===== src/rtl/spi_dac_multi.sv =====
// rtl/spi_dac_multi.sv - multi-channel SPI DAC frame serializer
//
// Purpose: accepts (CH, DATA) requests into a one-deep holding register and
// shifts each word out MSB first to the selected DAC over SCLK/SDO, with a
// per-channel active-low chip select and a minimum CS-high gap between frames.
//
// Ports:
//    CLK      in   system clock, rising edge
//    RESET_N  in   asynchronous active-low reset
//    TR       in   request strobe, taken when READY=1
//    CH       in   target channel, sampled with TR
//    DATA     in   frame word, sampled with TR
//    READY    out  holding register empty
//    DA_CS    out  per-channel chip select, active-low
//    DA_SCLK  out  serial clock, idle low
//    DA_SDO   out  serial data, MSB first
//    BUSY     out  frame accepted, running or in CS gap
//    DONE     out  one-cycle pulse on the cycle CS returns high
//    ERR      out  one-cycle pulse for a request with CH >= CH_N

module spi_dac_multi #(
   parameter int DATA_W  = 24,
   parameter int CH_N    = 2,
   parameter int CLK_DIV = 2,
   parameter int CS_GAP  = 2,
   parameter int CH_W    = (CH_N > 1) ? $clog2(CH_N) : 1
) (
   input  logic              CLK,
   input  logic              RESET_N,
   input  logic              TR,
   input  logic [CH_W-1:0]   CH,
   input  logic [DATA_W-1:0] DATA,
   output logic              READY,
   output logic [CH_N-1:0]   DA_CS,
   output logic              DA_SCLK,
   output logic              DA_SDO,
   output logic              BUSY,
   output logic              DONE,
   output logic              ERR
);

   localparam int CNT_MAX = (CLK_DIV > CS_GAP) ? CLK_DIV : CS_GAP;
   localparam int CNT_W   = $clog2(CNT_MAX + 1);
   localparam int BIT_W   = $clog2(DATA_W + 1);

   localparam logic [CNT_W-1:0] DIV_LAST = CNT_W'(CLK_DIV - 1);
   localparam logic [CNT_W-1:0] GAP_LAST = CNT_W'(CS_GAP - 1);
   localparam logic [BIT_W-1:0] BIT_LAST = BIT_W'(DATA_W - 1);

   typedef enum logic [2:0] {
      S_IDLE   = 3'd0,
      S_SETUP  = 3'd1,
      S_SCLK_H = 3'd2,
      S_SCLK_L = 3'd3,
      S_HOLD   = 3'd4,
      S_GAP    = 3'd5
   } state_t;

   state_t            state;
   state_t            state_nxt;

   logic              armed;
   logic              hold_full;
   logic [CH_W-1:0]   hold_ch;
   logic [DATA_W-1:0] hold_data;
   logic [CH_W-1:0]   cur_ch;
   logic [DATA_W-1:0] shift_reg;
   logic [CNT_W-1:0]  cnt;
   logic [BIT_W-1:0]  bit_cnt;
   logic              err_q;
   logic              cs_active;

   logic [31:0]       ch_ext;
   logic              ch_ok;
   logic              req_take;
   logic              accept;
   logic              reject;
   logic              load;
   logic              phase_end;
   logic              gap_end;

   assign ch_ext    = 32'(CH);
   assign ch_ok     = (ch_ext < 32'(CH_N));
   // armed stays low for the first edge after reset release, so a TR that
   // is already high while reset lifts is not taken as a request.
   assign req_take  = TR && !hold_full && armed;
   assign accept    = req_take && ch_ok;
   assign reject    = req_take && !ch_ok;
   assign load      = (state == S_IDLE) && hold_full;
   assign phase_end = (cnt == DIV_LAST);
   assign gap_end   = (cnt == GAP_LAST);

   assign READY = !hold_full;
   assign BUSY  = hold_full || (state != S_IDLE);
   assign ERR   = err_q;

   always_ff @(posedge CLK or negedge RESET_N) begin
      if (!RESET_N) begin
         state <= S_IDLE;
      end else begin
         state <= state_nxt;
      end
   end

   // The last SCLK high phase goes straight to HOLD: HOLD doubles as the
   // final low half-period, which gives CS low for CLK_DIV*(2*DATA_W+1).
   always_comb begin
      state_nxt = state;
      case (state)
         S_IDLE:   if (hold_full) state_nxt = S_SETUP;
         S_SETUP:  if (phase_end) state_nxt = S_SCLK_H;
         S_SCLK_H: if (phase_end) state_nxt = (bit_cnt == BIT_LAST) ? S_HOLD : S_SCLK_L;
         S_SCLK_L: if (phase_end) state_nxt = S_SCLK_H;
         S_HOLD:   if (phase_end) state_nxt = S_GAP;
         S_GAP:    if (gap_end)   state_nxt = S_IDLE;
         default:  state_nxt = S_IDLE;
      endcase
   end

   always_comb begin
      cs_active = 1'b0;
      DONE      = 1'b0;
      DA_CS     = '1;
      case (state)
         S_SETUP, S_SCLK_H, S_SCLK_L, S_HOLD: cs_active = 1'b1;
         S_GAP:   DONE = (cnt == '0);
         default: ;
      endcase
      DA_SCLK = (state == S_SCLK_H);
      for (int i = 0; i < CH_N; i++) begin
         if (cs_active && (cur_ch == CH_W'(i))) DA_CS[i] = 1'b0;
      end
      DA_SDO = cs_active & shift_reg[DATA_W-1];
   end

   always_ff @(posedge CLK or negedge RESET_N) begin
      if (!RESET_N) begin
         armed     <= 1'b0;
         hold_full <= 1'b0;
         hold_ch   <= '0;
         hold_data <= '0;
         cur_ch    <= '0;
         shift_reg <= '0;
         cnt       <= '0;
         bit_cnt   <= '0;
         err_q     <= 1'b0;
      end else begin
         armed <= 1'b1;
         err_q <= reject;

         // Phase counter restarts on every state change.
         if ((state_nxt != state) || (state == S_IDLE)) begin
            cnt <= '0;
         end else begin
            cnt <= cnt + 1'b1;
         end

         // accept needs an empty holder and load needs a full one, so the
         // two never coincide.
         if (load) begin
            hold_full <= 1'b0;
         end else if (accept) begin
            hold_full <= 1'b1;
            hold_ch   <= CH;
            hold_data <= DATA;
         end

         if (load) begin
            shift_reg <= hold_data;
            cur_ch    <= hold_ch;
            bit_cnt   <= '0;
         end else if ((state == S_SCLK_H) && phase_end && (bit_cnt != BIT_LAST)) begin
            shift_reg <= shift_reg << 1;
            bit_cnt   <= bit_cnt + 1'b1;
         end
      end
   end

endmodule


===== config.mk =====
export PLATFORM = ihp-sg13g2
export DESIGN_NAME = spi_dac_multi
export DESIGN_NICKNAME = d
export VERILOG_FILES = /design/src/rtl/spi_dac_multi.sv
export SDC_FILE = /design/constraint.sdc
export NUM_CORES = 1
export LEC_CHECK = 0
export ABC_AREA = 1
export ABC_CLOCK_PERIOD_IN_PS = 1400
export BUFFER_PORTS_ARGS = -buffer_cell sg13g2_buf_2
export CORE_ASPECT_RATIO = 1.75
export CORE_UTILIZATION = 35
export DETAILED_ROUTE_END_ITERATION = 7
export PLACE_DENSITY = 0.53
export SETUP_SLACK_MARGIN = 0.3
export SLEW_MARGIN = 20
export SYNTH_ARGS = -nofsm -noshare
export SYNTH_HDL_FRONTEND = slang
export SYNTH_SLANG_ARGS = --single-unit

===== constraint.sdc =====
create_clock -name CLK -period 1.4 [get_ports CLK]
set_input_delay 0.14 -clock CLK [delete_from_list [all_inputs] [get_ports CLK]]
set_output_delay 0.14 -clock CLK [all_outputs]
set_load 0.005 [all_outputs]

Word level (Yosys, flattened, before mapping):

Cells that the tools add are included.

* register bits: 63
* bits in latches: 0
* RAM bits: 0
* bits in read-only memories: 0
* logic and storage cells: 64
* memories: 0

* add/subtract/negate cells: 2
* $mul: 0
* divide/modulo/power cells: 0
* order comparisons: 1
* eq/ne operators: 9
* shift-type cells: 0
* mux-type cells: 18
* bitwise gates (word level): 3
* reductions and logical operators: 21

Operators with widths (count)
* 24-bit 2-to-1 mux: 2
* 3-bit 2-to-1 mux: 6
* 3-bit one-hot mux with 5 select lines: 1
* 5-bit 2-to-1 mux: 2
* 1-bit logical AND: 9
* 3-bit by 2-bit equality test with 1-bit output (second input constant): 2
* 3-bit equality test (second input constant): 2
* 1-bit 2-to-1 mux: 6
* 5-bit by 1-bit adder with 5-bit output (second input constant): 1
* 5-bit equality test (second input constant): 1
* 5-bit inequality test (second input constant): 1
* 2-bit nonzero test: 2
* 4-bit OR reduction: 1
* 3-bit by 1-bit equality test with 1-bit output (second input constant): 1
* 3-bit logical NOT: 1
* 3-bit inequality test: 1
* 3-bit nonzero test: 1
* 2-bit by 1-bit adder with 2-bit output (second input constant): 1
* 2-bit by 1-bit equality test with 1-bit output (second input constant): 1
* 1-bit logical NOT: 2
* 2-bit logical NOT: 1
* 1-bit logical OR: 2
* 1-bit by 2-bit < comparator with 1-bit output (second input constant): 1
* 2-bit 2-to-1 mux: 1
* other kinds (4): 5

Logic depth before layout (Yosys ltp):

Gate-level depths: netlist of run 1.

* word-level depth: 7
* depth in mapped cells: 10

Worst setup path before layout of run 1:

No wires, ideal clock.

* path type: register to register
* from: reg state[1]
* to: reg shift_reg[23]
* library setup time: 0.120 ns
* arrival time: 0.810 ns
* slack: 0.470 ns
* stages on the path, launching flop included: 11
* clock period less this slack: 0.930 ns
* cells stage by stage: dfrbpq_1 > inv_2 > nor2_2 > nand2_2 > nor2_2 > nand2_2 > nand2_2 > buf_8 > buf_16 > nor2_2 > a21oi_2

* cells in the longest elaborated chain, start to end: 4
* elaborated cells on any way between the ends: 7
* classes of those cells: 1 x eq/ne; 1 x mux; 5 x reduce/logical

Ends and longest elaborated chain
* start, declared: RTL line 59 `state_t state;`
* start signal, assigned: RTL line 101 `state <= state_nxt;`
* 3-bit by 2-bit equality test with 1-bit output: RTL line 172 `end else if ((state == S_SCLK_H) && phase_end && (bit_cnt != BIT_LAST)) begin`
* 1-bit logical AND (2 in a row): RTL line 172
* 2-bit nonzero test (no source line)
* end signal, assigned: RTL line 169 `shift_reg <= hold_data;`
* end signal, assigned: RTL line 173 `shift_reg <= shift_reg << 1;`
* end, declared: RTL line 67 `logic [DATA_W-1:0] shift_reg;`

Several ways; a longest one is shown, not always the timed one.
A chain may end at the register's enable or synchronous reset.

Worst setup path in the final report of run 1:

* from: reg state[1]
* to: reg shift_reg[11]

Same word-level chain as after synthesis.

==> reports/results.ini, run 1 <==
[synth]
synthesis.instances=282
post_synth_xor_area_fraction=0.002735
synth.cell_area_sq_um=5307
synth_simple_gate_area_share=0.1788
seq_area_frac_synth=0.5723
postSynthRegisterBits=62
compound_cell_area_share_of_the_yosys_netlist=0.1097
synth.mux.area_fraction=0.07521
synth-warning-count=1
synth_comb_area_leader=simple AND/OR/NAND/NOR gates
synth_nets=310
synthDistinctLibCells=27
mapped_avg_cell_area_sq_um=18.82

[placed_design]
placed_area_sq_um=5683
worst_setup_slack_after_placement_ns=0.1915
io_buffer_count=34
place.detailed.hpwl_microns=6375
gp_routability_congestion=0.4710

[worst_setup_path]
kind_of_end_point_of_the_critical_path=flop
levels_on_crit_path=11
critical_path_cell_sequence=inv_4, nor2_2, nand2_2, nor2_2, nand2_2, nand2_2, buf_8, buf_1, buf_2, nor2_2, a21oi_2
critical_path.max_fanout=7
critical_path.reg2reg.startpoint=state[1]$_DFF_PN0_
critical-path-slowest-cell=dfrbpq_2
timing.reg2reg.worst_path_depth=11
type_of_the_worst_setup_path=reg2reg
r2r_slack_ns=0.30
critPathLaunchType=flop
cp_slowest_stage_delay_ns=0.23
crit_buf_inv=4
cp_data_required_time_ns=1.57
worst_path_dominant_cell_family=simple AND/OR/NAND/NOR gates
cp.arrival_ns=1.27
rr_endpoint=shift_reg[11]$_DFFE_PN0P_

[drt]
detail_route.drc_violations=0
dr_wl_metal3_microns=3327
ant_nets=0
detailed_routing_wirelength_on_metal2_microns=5188
num_vias=2073
drtIter0Drc=82
first_pass_iters=4
via_per_inst=5.573
route.detailed.wl_per_inst_microns=23.12
metal4_length_microns=82
drt-total-wl_microns=8599

[hold_path]
hold_path_class=in2reg
min_delay_worst_endpoint=hold_data[1]$_DFFE_PN0P_
holdPathStages=3
timing.hold.worst.start=DATA[1]

[die]
placeableCoreArea_sq_um=14710
floorplan.die.width_microns=128.1
row_count=42
floorplan.io_pins=36
floorplan.initialDensity=0.3608
tapcell_count=0
fp.dieArea_sq_um=25350
floorplan.die.height_microns=197.9

[power]
p_per_area_nw_per_um2=816.8
share_seq_of_total_power=0.529
p_int_mw=4.665
vdd_ir_drop_max_mv=4.662
power.leakage_nw=546.0
power_switching_share=0.1483
p_comb_frac=0.046
power_switching_mw=0.8121
p_clk_frac=0.425

[clocking]
ctsLongestPathBuffers=2
cts.reportedPaths.clkPinSlew_ns=0.03
numClockSinks=62
cts_inserted_buffers=17
cts-htree-levels=4
cts_tree=built
clkLatencyLatePin_ns=0.29
clock-root-buffer=buf_8

[timing]
grt_setup_unrepaired=true
drv_fanout=1
final-hold-violation-count=0
slew_headroom=0.9118
setup_ws_ns=0.3047
clock.fmax_ghz=0.9130
finalCritPeriodShare=0.7824
max_slew.worst_pin.slew_ns=0.2212
timing.final.setup_violations=0
final.setup.tns_ns=0
post_layout_min_period_ns=1.095
maxSlewViolCount=0
fin_skew_ns=0.002618

[finish]
post_route_cells_drive_above_1_share=0.3333
diodes=0
finalCoreUtilization=0.4560
final_area_sq_um=6706
nets=400
syn_to_final_growth_pct=26.36

[global_routing]
first_pass_grt_wire_length_microns=13690
grt_antenna_before_repair=0
grt_start_max_net_pins=17
vias_in_the_first_global_route=2227
grt_remaining_overflow=0
grtUsageTotal=0.05056

[status]
status=finished with violations
failed_checks=fanout limit

[run]
cap_viol_max_count=0

[power by group through the flow]
| stage | Clock [mW] | Combinational, mW | Sequential, mW |
|---|---|---|---|
| 3_5_place_dp | 0 | 0.253 | 2.93 |
| 5_1_grt | 2.46 | 0.282 | 2.93 |
| 3_3_place_gp | 0 | 0.252 | 2.92 |
| 2_1_floorplan | 0 | 0.175 | 2.87 |
| 4_1_cts | 2.37 | 0.257 | 2.91 |
| 6_report | 2.33 | 0.250 | 2.90 |
[synth_stat cells (all sizes together)]
library cell,n,area share
mux2,22,0.075
or2,1,0.0017
o21ai,26,0.044
buf,15,0.043
nor3,10,0.018
nor2,40,0.063
tiehi,1,0.0014
nand3,4,0.0068
a21oi,31,0.065
dfrbpq,62,0.57
nand2b,24,0.043
tielo,1,0.0014
xnor2,1,0.0027
inv,14,0.015
nor2b,5,0.0085
nand3b,1,0.0024
nand2,24,0.035
[layer usage]
layer	share of wire	vias up	GRT usage
Metal1	-	1164	-
Metal2	0.60	888	0.1314
Metal3	0.39	21	0.07608
Metal4	0.0095	0	0
Metal5	0	-	0
[through the flow]
| stage | total power, mW | hold WS [ns] | std cells |
|---|---|---|---|
| 5_1_grt | 5.664 | 0.01400 | 372 |
| 2_1_floorplan | 3.050 | 0.2370 | 282 |
| 3_3_place_gp | 3.174 | 0.2871 | 334 |
| 6_report | 5.478 | 0.03531 | 372 |
| 3_5_place_dp | 3.178 | 0.2913 | 334 |
| 4_1_cts | 5.531 | 0.01971 | 357 |
[tightest hold or removal path: stages]
cell	delay, ns
buf_2	0.05
nor2_1	0.03
a21oi_1	0.04
[cell families after synthesis]
logic type / after synthesis
other cells: 2
compound gates: 57
buf+inv: 29
mux: 22
xor+xnor: 1
flops: 62
simple gates: 109
[timing repair]
| item | 4_1_cts | 5_1_grt |
|---|---|---|
| hold buffers | 0 | 0 |
| setup endpoints to repair | 35 | 35 |
| pin swaps | 4 | 10 |
| resized for setup | 9 | 26 |
| setup buffers | 4 | 15 |
[worst max-delay path by stage]
stage / startpoint / endpoint
after floorplan: state[1]$_DFF_PN0_ / shift_reg[23]$_DFFE_PN0P_
after global placement: state[2]$_DFF_PN0_ / shift_reg[5]$_DFFE_PN0P_
after detailed placement: state[2]$_DFF_PN0_ / shift_reg[5]$_DFFE_PN0P_
after CTS: state[1]$_DFF_PN0_ / DA_CS[0]
after global routing: state[1]$_DFF_PN0_ / cnt[1]$_DFF_PN0_
final: state[1]$_DFF_PN0_ / shift_reg[11]$_DFFE_PN0P_
[layout by cell type, fill, tap and decap left out]
master    instances
nand2_1          17
inv_1            12
buf_2            46
nor2_1           27
nand2_2           7
buf_1            32
inv_4             1
nand3_1           4
mux2_1           22
o21ai_1          26
tielo             1
dfrbpq_1         55
tiehi             1
or2_1             1
nor2b_2           3
xnor2_1           1
nor3_2            4
inv_2             3
nand3b_1          1
a21oi_1          18
nand2b_1         22
dfrbpq_2          7
a21oi_2          13
buf_4             5
nor2_2           13
buf_16           16
nor2b_1           2
buf_8             4
nor3_1            6
nand2b_2          2
[area by class of cell]
type                            count  area [sq um]
Clock buffer                       17         749.3
Timing Repair Buffer               86         792.9
Multi-Input combinational cell    189          2001
Fill cell                         901          8002
Sequential cell                    62          3050
Tie cell                            2         14.52
Inverter                           14         87.09
Clock inverter                      2         10.89
No activity file was read; power rests on OpenSTA's default activity.
==> inputs of run 2 (changes only) <==
--- a/config.mk
+++ b/config.mk
@@ -6,7 +6,7 @@
 export NUM_CORES = 1
 export LEC_CHECK = 0
 export ABC_AREA = 1
-export ABC_CLOCK_PERIOD_IN_PS = 1400
+export ABC_CLOCK_PERIOD_IN_PS = 1050
 export BUFFER_PORTS_ARGS = -buffer_cell sg13g2_buf_2
 export CORE_ASPECT_RATIO = 1.75
 export CORE_UTILIZATION = 35
==> constraint.sdc (replaced) <==
create_clock -name CLK -period 1.05 [get_ports CLK]
set_input_delay 0.105 -clock CLK [delete_from_list [all_inputs] [get_ports CLK]]
set_output_delay 0.105 -clock CLK [all_outputs]
set_load 0.005 [all_outputs]
==> run 2 against run 1 <==
The flow finishes with violations (fanout limit, setup timing). Register-to-register slack worse by 0.29 ns. Combinational power is 87% higher. Core utilization is 9.3 points higher. Sequential share of layout area is 7.6 points lower. Sequential cell count stayed put. Clock power is 42% higher.
==> reports/results.ini, run 2 (synthesized netlist as in run 1, its figures left out) <==
[finish]
layout_commonest_cell=dfrbpq_1
final_cell_mix=dfrbpq_1 (54), buf_1 (49), buf_2 (47)
finalCoreUtilization=0.5485  ; +0.09252
nets=449  ; +12%
post_route_cells_drive_above_1_share=0.4286  ; +0.09524
syn_to_final_growth_pct=52.00
fin_cells=434  ; +17%
diodes=0  ; unchanged

[drt]
drt-total-wl_microns=9354  ; +8.8%
via_per_inst=5.249  ; -5.8%
route.detailed.wl_per_inst_microns=21.55  ; -6.8%
metal4_length_microns=204  ; +150%
first_pass_iters=4  ; unchanged
ant_nets=0  ; unchanged
dr_wl_metal3_microns=3334  ; +0.21%
detail_route.drc_violations=0  ; unchanged
detailed_routing_wirelength_on_metal2_microns=5815  ; +12%
top_layer_in_use=Metal4
num_vias=2278  ; +9.9%
drtIter0Drc=133  ; +62%

[clocking]
ctsLongestPathBuffers=2  ; unchanged
cts-htree-levels=4  ; unchanged
cts_tree=built
clock-root-buffer=buf_8
numClockSinks=62  ; unchanged
clkLatencyLatePin_ns=0.29  ; about the same
cts_inserted_buffers=17  ; unchanged
cts.reportedPaths.clkPinSlew_ns=0.03  ; about the same

[timing]
drv_fanout=1  ; unchanged
max_slew.worst_pin.slew_ns=0.2212  ; -0.00007558 ns
post_layout_min_period_ns=1.052
final-hold-violation-count=0  ; unchanged
fin_skew_ns=0.005245  ; +0.002627 ns
setup_ws_ns=-0.001975  ; -0.3066 ns
maxSlewViolCount=0  ; unchanged
timing.final.setup_violations=1  ; +1
final.setup.tns_ns=-0.001975  ; -0.001975 ns
slew_headroom=0.9118  ; about the same
finalCritPeriodShare=1.002
grt_setup_unrepaired=true
clock.fmax_ghz=0.9506

[die]
floorplan.die.width_microns=128.1  ; unchanged
fp.dieArea_sq_um=25350  ; unchanged
floorplan.die.height_microns=197.9  ; unchanged
row_count=42  ; unchanged
placeableCoreArea_sq_um=14710  ; unchanged
tapcell_count=0  ; unchanged
floorplan.initialDensity=0.3608  ; unchanged
floorplan.io_pins=36  ; unchanged

[placed_design]
placed_cells=339  ; +1.5%
place.detailed.hpwl_microns=6398  ; +0.37%
io_buffer_count=34  ; unchanged
gp_routability_congestion=0.4572  ; -2.9%
worst_setup_slack_after_placement_ns=0.02888  ; -0.1626 ns

[worst_setup_path]
type_of_the_worst_setup_path=reg2out
critical-path-slowest-cell=dfrbpq_2
cp_slowest_stage_delay_ns=0.21  ; -0.02 ns
cp.arrival_ns=0.95  ; -0.32 ns
cp_data_required_time_ns=0.94  ; -0.63 ns
kind_of_end_point_of_the_critical_path=output port
critPathLaunchType=flop
critical_path.max_fanout=4  ; -3
critical_path_cell_sequence=buf_1, nor2b_2, a21oi_2, inv_2, nand2b_1, buf_2

[global_routing]
first_pass_grt_wire_length_microns=15090  ; +10%
grtUsageTotal=0.05496  ; +0.004398
grt_remaining_overflow=0  ; unchanged
grt_start_max_net_pins=17  ; unchanged
grt_antenna_before_repair=0  ; unchanged
vias_in_the_first_global_route=2445  ; +9.8%

[power]
power.leakage_nw=494.8  ; -9.4%
vdd_ir_drop_max_mv=18.03  ; +290%
p_per_area_nw_per_um2=947.6  ; +16%

[hold_path]
hold_path_class=in2reg

[status]
status=finished with violations
failed_checks=fanout limit, setup timing

[run]
cap_viol_max_count=0  ; unchanged

run 2: cell types whose count changed in the layout (fill, tap and decap cells not counted), moves of 10 or more:
cell           change
a21oi_1           -10
a21oi_2           +10
buf_1             +17
buf_8             +11
dlygate4sd3_1     +24
nor2_1            -21
nor2_2            +21
run 2: cell type report:
cell class	instances	area [sq um]
inverter	14	97.98
sequential	62	3052
tie	2	14.52
timing repair buffer	135	1891
clock inverter	2	10.89
clock buffer	30	843.7
fill	799	6641
multi-input combinational	189	2157
run 2: final timing paths:
kind | from | depth (start not counted) | end | slack [ns]
setup / recovery | state[1]$_DFF_PN0_ | 6 | DA_CS[0] | -0.002
hold / removal | DATA[7] | 2 | hold_data[7]$_DFFE_PN0P_ | 0.02
setup reg to reg | state[1]$_DFF_PN0_ | 11 | cnt[1]$_DFF_PN0_ | 0.01
hold reg to reg | hold_ch$_DFFE_PN0P_ | 2 | hold_ch$_DFFE_PN0P_ | 0.30
max in group asynchronous | RESET_N | 3 | shift_reg[16]$_DFFE_PN0P_ | 0.60
min in group asynchronous | RESET_N | 1 | hold_data[4]$_DFFE_PN0P_ | 0.06
run 2: worst max-delay path, delay by kind of cell (launching register included):
kind	cells	cell delay [ns]
buffers and inverters	3	0.22
DFF	1	0.21
and+or+nand+nor	2	0.13
AOI/OAI and AO/OA	1	0.10
run 2: timing repair:
action                                  4_1_cts  5_1_grt
hold buffers                                 21        3
endpoints found under the hold margin        21        3
pin swaps                                     9        6
gates resized for setup                      64       33
endpoints found under the setup margin       66       67
setup buffers                                30        9
gates cloned                                  0        0
run 2: power breakdown:
part / switching, mW / internal (mW) / total [mW]
clock: 0.894 / 2.42 / 3.31
combinational: 0.134 / 0.333 / 0.468
sequential: 0.146 / 3.72 / 3.86
total: 1.17 / 6.47 / 7.64
run 2: routing by layer:
metal,track usage,up-vias
Metal5,0,-
Metal2,0.1490,969
Metal3,0.07781,30
Metal1,-,1279
Metal4,0,0
run 2: through the flow:
stage | total power, mW | instance area (sq um) | hold slack [ns]
6_report | 7.644 | 8067 | 0.02149
2_1_floorplan | 4.083 | 5461 | 0.2020
3_3_place_gp | 4.241 | 5890 | 0.2864
5_1_grt | 7.883 | 8067 | 0.01096
3_5_place_dp | 4.244 | 5890 | 0.2829
4_1_cts | 7.684 | 7742 | 0.0003264
==> inputs of run 3 (changes only) <==
--- a/config.mk
+++ b/config.mk
@@ -8,7 +8,7 @@
 export ABC_AREA = 1
 export ABC_CLOCK_PERIOD_IN_PS = 1050
 export BUFFER_PORTS_ARGS = -buffer_cell sg13g2_buf_2
-export CORE_ASPECT_RATIO = 1.75
+export CORE_ASPECT_RATIO = 0.7
 export CORE_UTILIZATION = 35
 export DETAILED_ROUTE_END_ITERATION = 7
 export PLACE_DENSITY = 0.53
==> run 3 against run 2 <==
The run still ends with fanout limit, setup timing unresolved. First-iteration DRC count fell by 59%. Clock skew rose by 0.0026 ns. Largest cell class unchanged. Core utilization fell by 2.6 points. Clock-buffer cell count did not move. Final cell count fell by 1.8%. Sequential cell count did not move. Routed wire length fell by 1.8%. Sequential share of layout area rose by 2.6 points. Maximum frequency fell by 4.3%. Register-to-register slack got worse by 0.03 ns. Cell area fell by 6.5%. Highest routed layer unchanged. Setup slack got worse by 0.047 ns.
==> reports/results.ini, run 3 (synthesized netlist as in run 1, its figures left out) <==
[die]
floorplan.die.width_microns=182.2  ; +42%
floorplan.die.height_microns=138.0  ; -30%
placeableCoreArea_sq_um=14440  ; -1.9%
row_count=26  ; -38%
floorplan.initialDensity=0.3676  ; +0.006803
tapcell_count=0  ; unchanged
fp.dieArea_sq_um=25150  ; -0.80%
floorplan.io_pins=36  ; unchanged

[timing]
grt_setup_unrepaired=true
final.setup.tns_ns=-0.1324  ; -0.1305 ns
fin_skew_ns=0.007838  ; +0.002593 ns
max_slew.worst_pin.slew_ns=0.2252  ; +0.004074 ns
slew_headroom=0.9102  ; -0.001625
maxSlewViolCount=0  ; unchanged
clock.fmax_ghz=0.9098  ; -4.3%
post_layout_min_period_ns=1.099  ; +0.04722 ns
drv_fanout=1  ; unchanged
timing.final.setup_violations=8  ; +7
finalCritPeriodShare=1.047  ; +0.04498
final-hold-violation-count=0  ; unchanged
setup_ws_ns=-0.04920  ; -0.04722 ns

[clocking]
cts_inserted_buffers=17  ; unchanged
ctsLongestPathBuffers=2  ; unchanged
clkLatencyLatePin_ns=0.29  ; about the same
numClockSinks=62  ; unchanged
clock-root-buffer=buf_8
cts-htree-levels=4  ; unchanged
cts.reportedPaths.clkPinSlew_ns=0.03  ; about the same
cts_tree=built

[hold_path]
hold_path_class=in2reg
timing.hold.worst.start=DATA[5]

[global_routing]
vias_in_the_first_global_route=2430  ; -0.61%
first_pass_grt_wire_length_microns=14440  ; -4.3%
grt_start_max_net_pins=17  ; unchanged
grt_antenna_before_repair=0  ; unchanged
grt_remaining_overflow=0  ; unchanged
grtUsageTotal=0.05069  ; -0.004274

[placed_design]
gp_routability_congestion=0.4796  ; +4.9%
place.detailed.hpwl_microns=6499  ; +1.6%
io_buffer_count=34  ; unchanged
worst_setup_slack_after_placement_ns=0.02830  ; -0.0005793 ns

[worst_setup_path]
critical_path_cell_sequence=nor2_1, nor2_1, a21oi_2, inv_2, nand2b_1, buf_2
cp.arrival_ns=0.99  ; +0.04 ns
critical_path.max_fanout=4  ; unchanged
critical-path-slowest-cell=dfrbpq_2
cp_data_required_time_ns=0.94  ; about the same
critical_path.most_common_cell=nor2_1
critical_path.reg2reg.startpoint=state[2]$_DFF_PN0_
critPathLaunchType=flop
crit_buf_inv=2  ; -1
worst_path_dominant_cell_family=simple AND/OR/NAND/NOR gates
kind_of_end_point_of_the_critical_path=output port
type_of_the_worst_setup_path=reg2out
cp_slowest_stage_delay_ns=0.21  ; about the same
source_of_the_critical_timing_path=state[0]$_DFF_PN0_

[status]
failed_checks=fanout limit, setup timing
status=finished with violations

[drt]
drt-total-wl_microns=9186  ; -1.8%
drtIter0Drc=54  ; -59%
num_vias=2257  ; -0.92%
route.detailed.wl_per_inst_microns=21.56  ; about the same
ant_nets=0  ; unchanged
via_per_inst=5.298  ; +0.94%
detail_route.drc_violations=0  ; unchanged
first_pass_iters=4  ; unchanged

[finish]
num-fill-cells=797  ; -0.25%
post_route_cells_drive_above_1_share=0.3638  ; -0.06472
diodes=0  ; unchanged
layout_commonest_cell=dfrbpq_1
final_cell_mix=dfrbpq_1 (55), buf_2 (53), buf_1 (45)
syn_to_final_growth_pct=42.12
nets=441  ; -1.8%

[run]
cap_viol_max_count=0  ; unchanged

[power]
power.leakage_nw=500.0  ; +1.1%
vdd_ir_drop_max_mv=34.76  ; +93%
p_per_area_nw_per_um2=1009  ; +6.5%

[run 3: cell count changes in the layout (fill, tap and decap cells not counted), moves of 3 or more]
cell / previous run / this run
nor2_1: 6 / 21
nor2_2: 34 / 19
a21oi_1: 8 / 17
a21oi_2: 23 / 14
buf_16: 25 / 16
buf_2: 47 / 53
buf_1: 49 / 45
dlygate4sd3_1: 24 / 21
nand2_1: 10 / 13
nand2_2: 14 / 11
[run 3: what timing repair did]
action                                 4_1_cts  5_1_grt
hold buffers                                16        5
pin swaps                                    6        9
setup endpoints to repair                   64       68
resized for setup                           35       18
setup buffers                               15       12
endpoints found under the hold margin       16        5
[run 3: layer usage]
layer,vias to the layer above,share of wire,GRT usage,wire length (microns)
Metal4,0,0.0051,0.0001781,47
Metal1,1257,-,-,-
Metal3,12,0.49,0.09439,4489
Metal2,988,0.51,0.1092,4649
Metal5,-,0,0,0
[run 3: cell type report]
| type | instances | area [sq um] | share of cell area |
|---|---|---|---|
| repair buffers | 127 | 1497 | 0.1985 |
| clock inverters | 2 | 10.89 | 0.001443 |
| tie cells | 2 | 14.52 | 0.001924 |
| flip-flops and latches | 62 | 3050 | 0.4044 |
| clock buffers | 30 | 843.7 | 0.1119 |
| multi-input cells | 189 | 2032 | 0.2694 |
| inverters | 14 | 94.35 | 0.01251 |
[run 3: path summary, 6_finish.rpt]
path | endpoint | depth (start not counted) | slack (ns)
min reg2reg | hold_ch$_DFFE_PN0P_ | 2 | 0.29
max | DA_CS[0] | 6 | -0.05
max reg2reg | shift_reg[3]$_DFFE_PN0P_ | 10 | -0.02
max in group asynchronous | hold_full$_DFFE_PN0P_ | 3 | 0.66
min | hold_data[5]$_DFFE_PN0P_ | 2 | 0.01
min in group asynchronous | hold_data[18]$_DFFE_PN0P_ | 1 | 0.04
[run 3: where the power goes]
group	switching [mW]	internal, mW	total [mW]
combinational	0.132	0.308	0.441
sequential	0.146	3.72	3.86
clock	0.888	2.42	3.31
[run 3: through the flow]
step	instance area, sq um	hold slack, ns	std cells	total power [mW]	utilization
2_1_floorplan	5461	0.2020	282	4.083	-
3_3_place_gp	5864	0.2850	346	4.234	0.4062
6_report	7542	0.01193	426	7.612	0.5225
5_1_grt	7542	0.002799	426	7.858	0.5225
3_5_place_dp	5864	0.2839	346	4.240	0.4062
4_1_cts	7296	0.0005948	409	7.647	0.5054
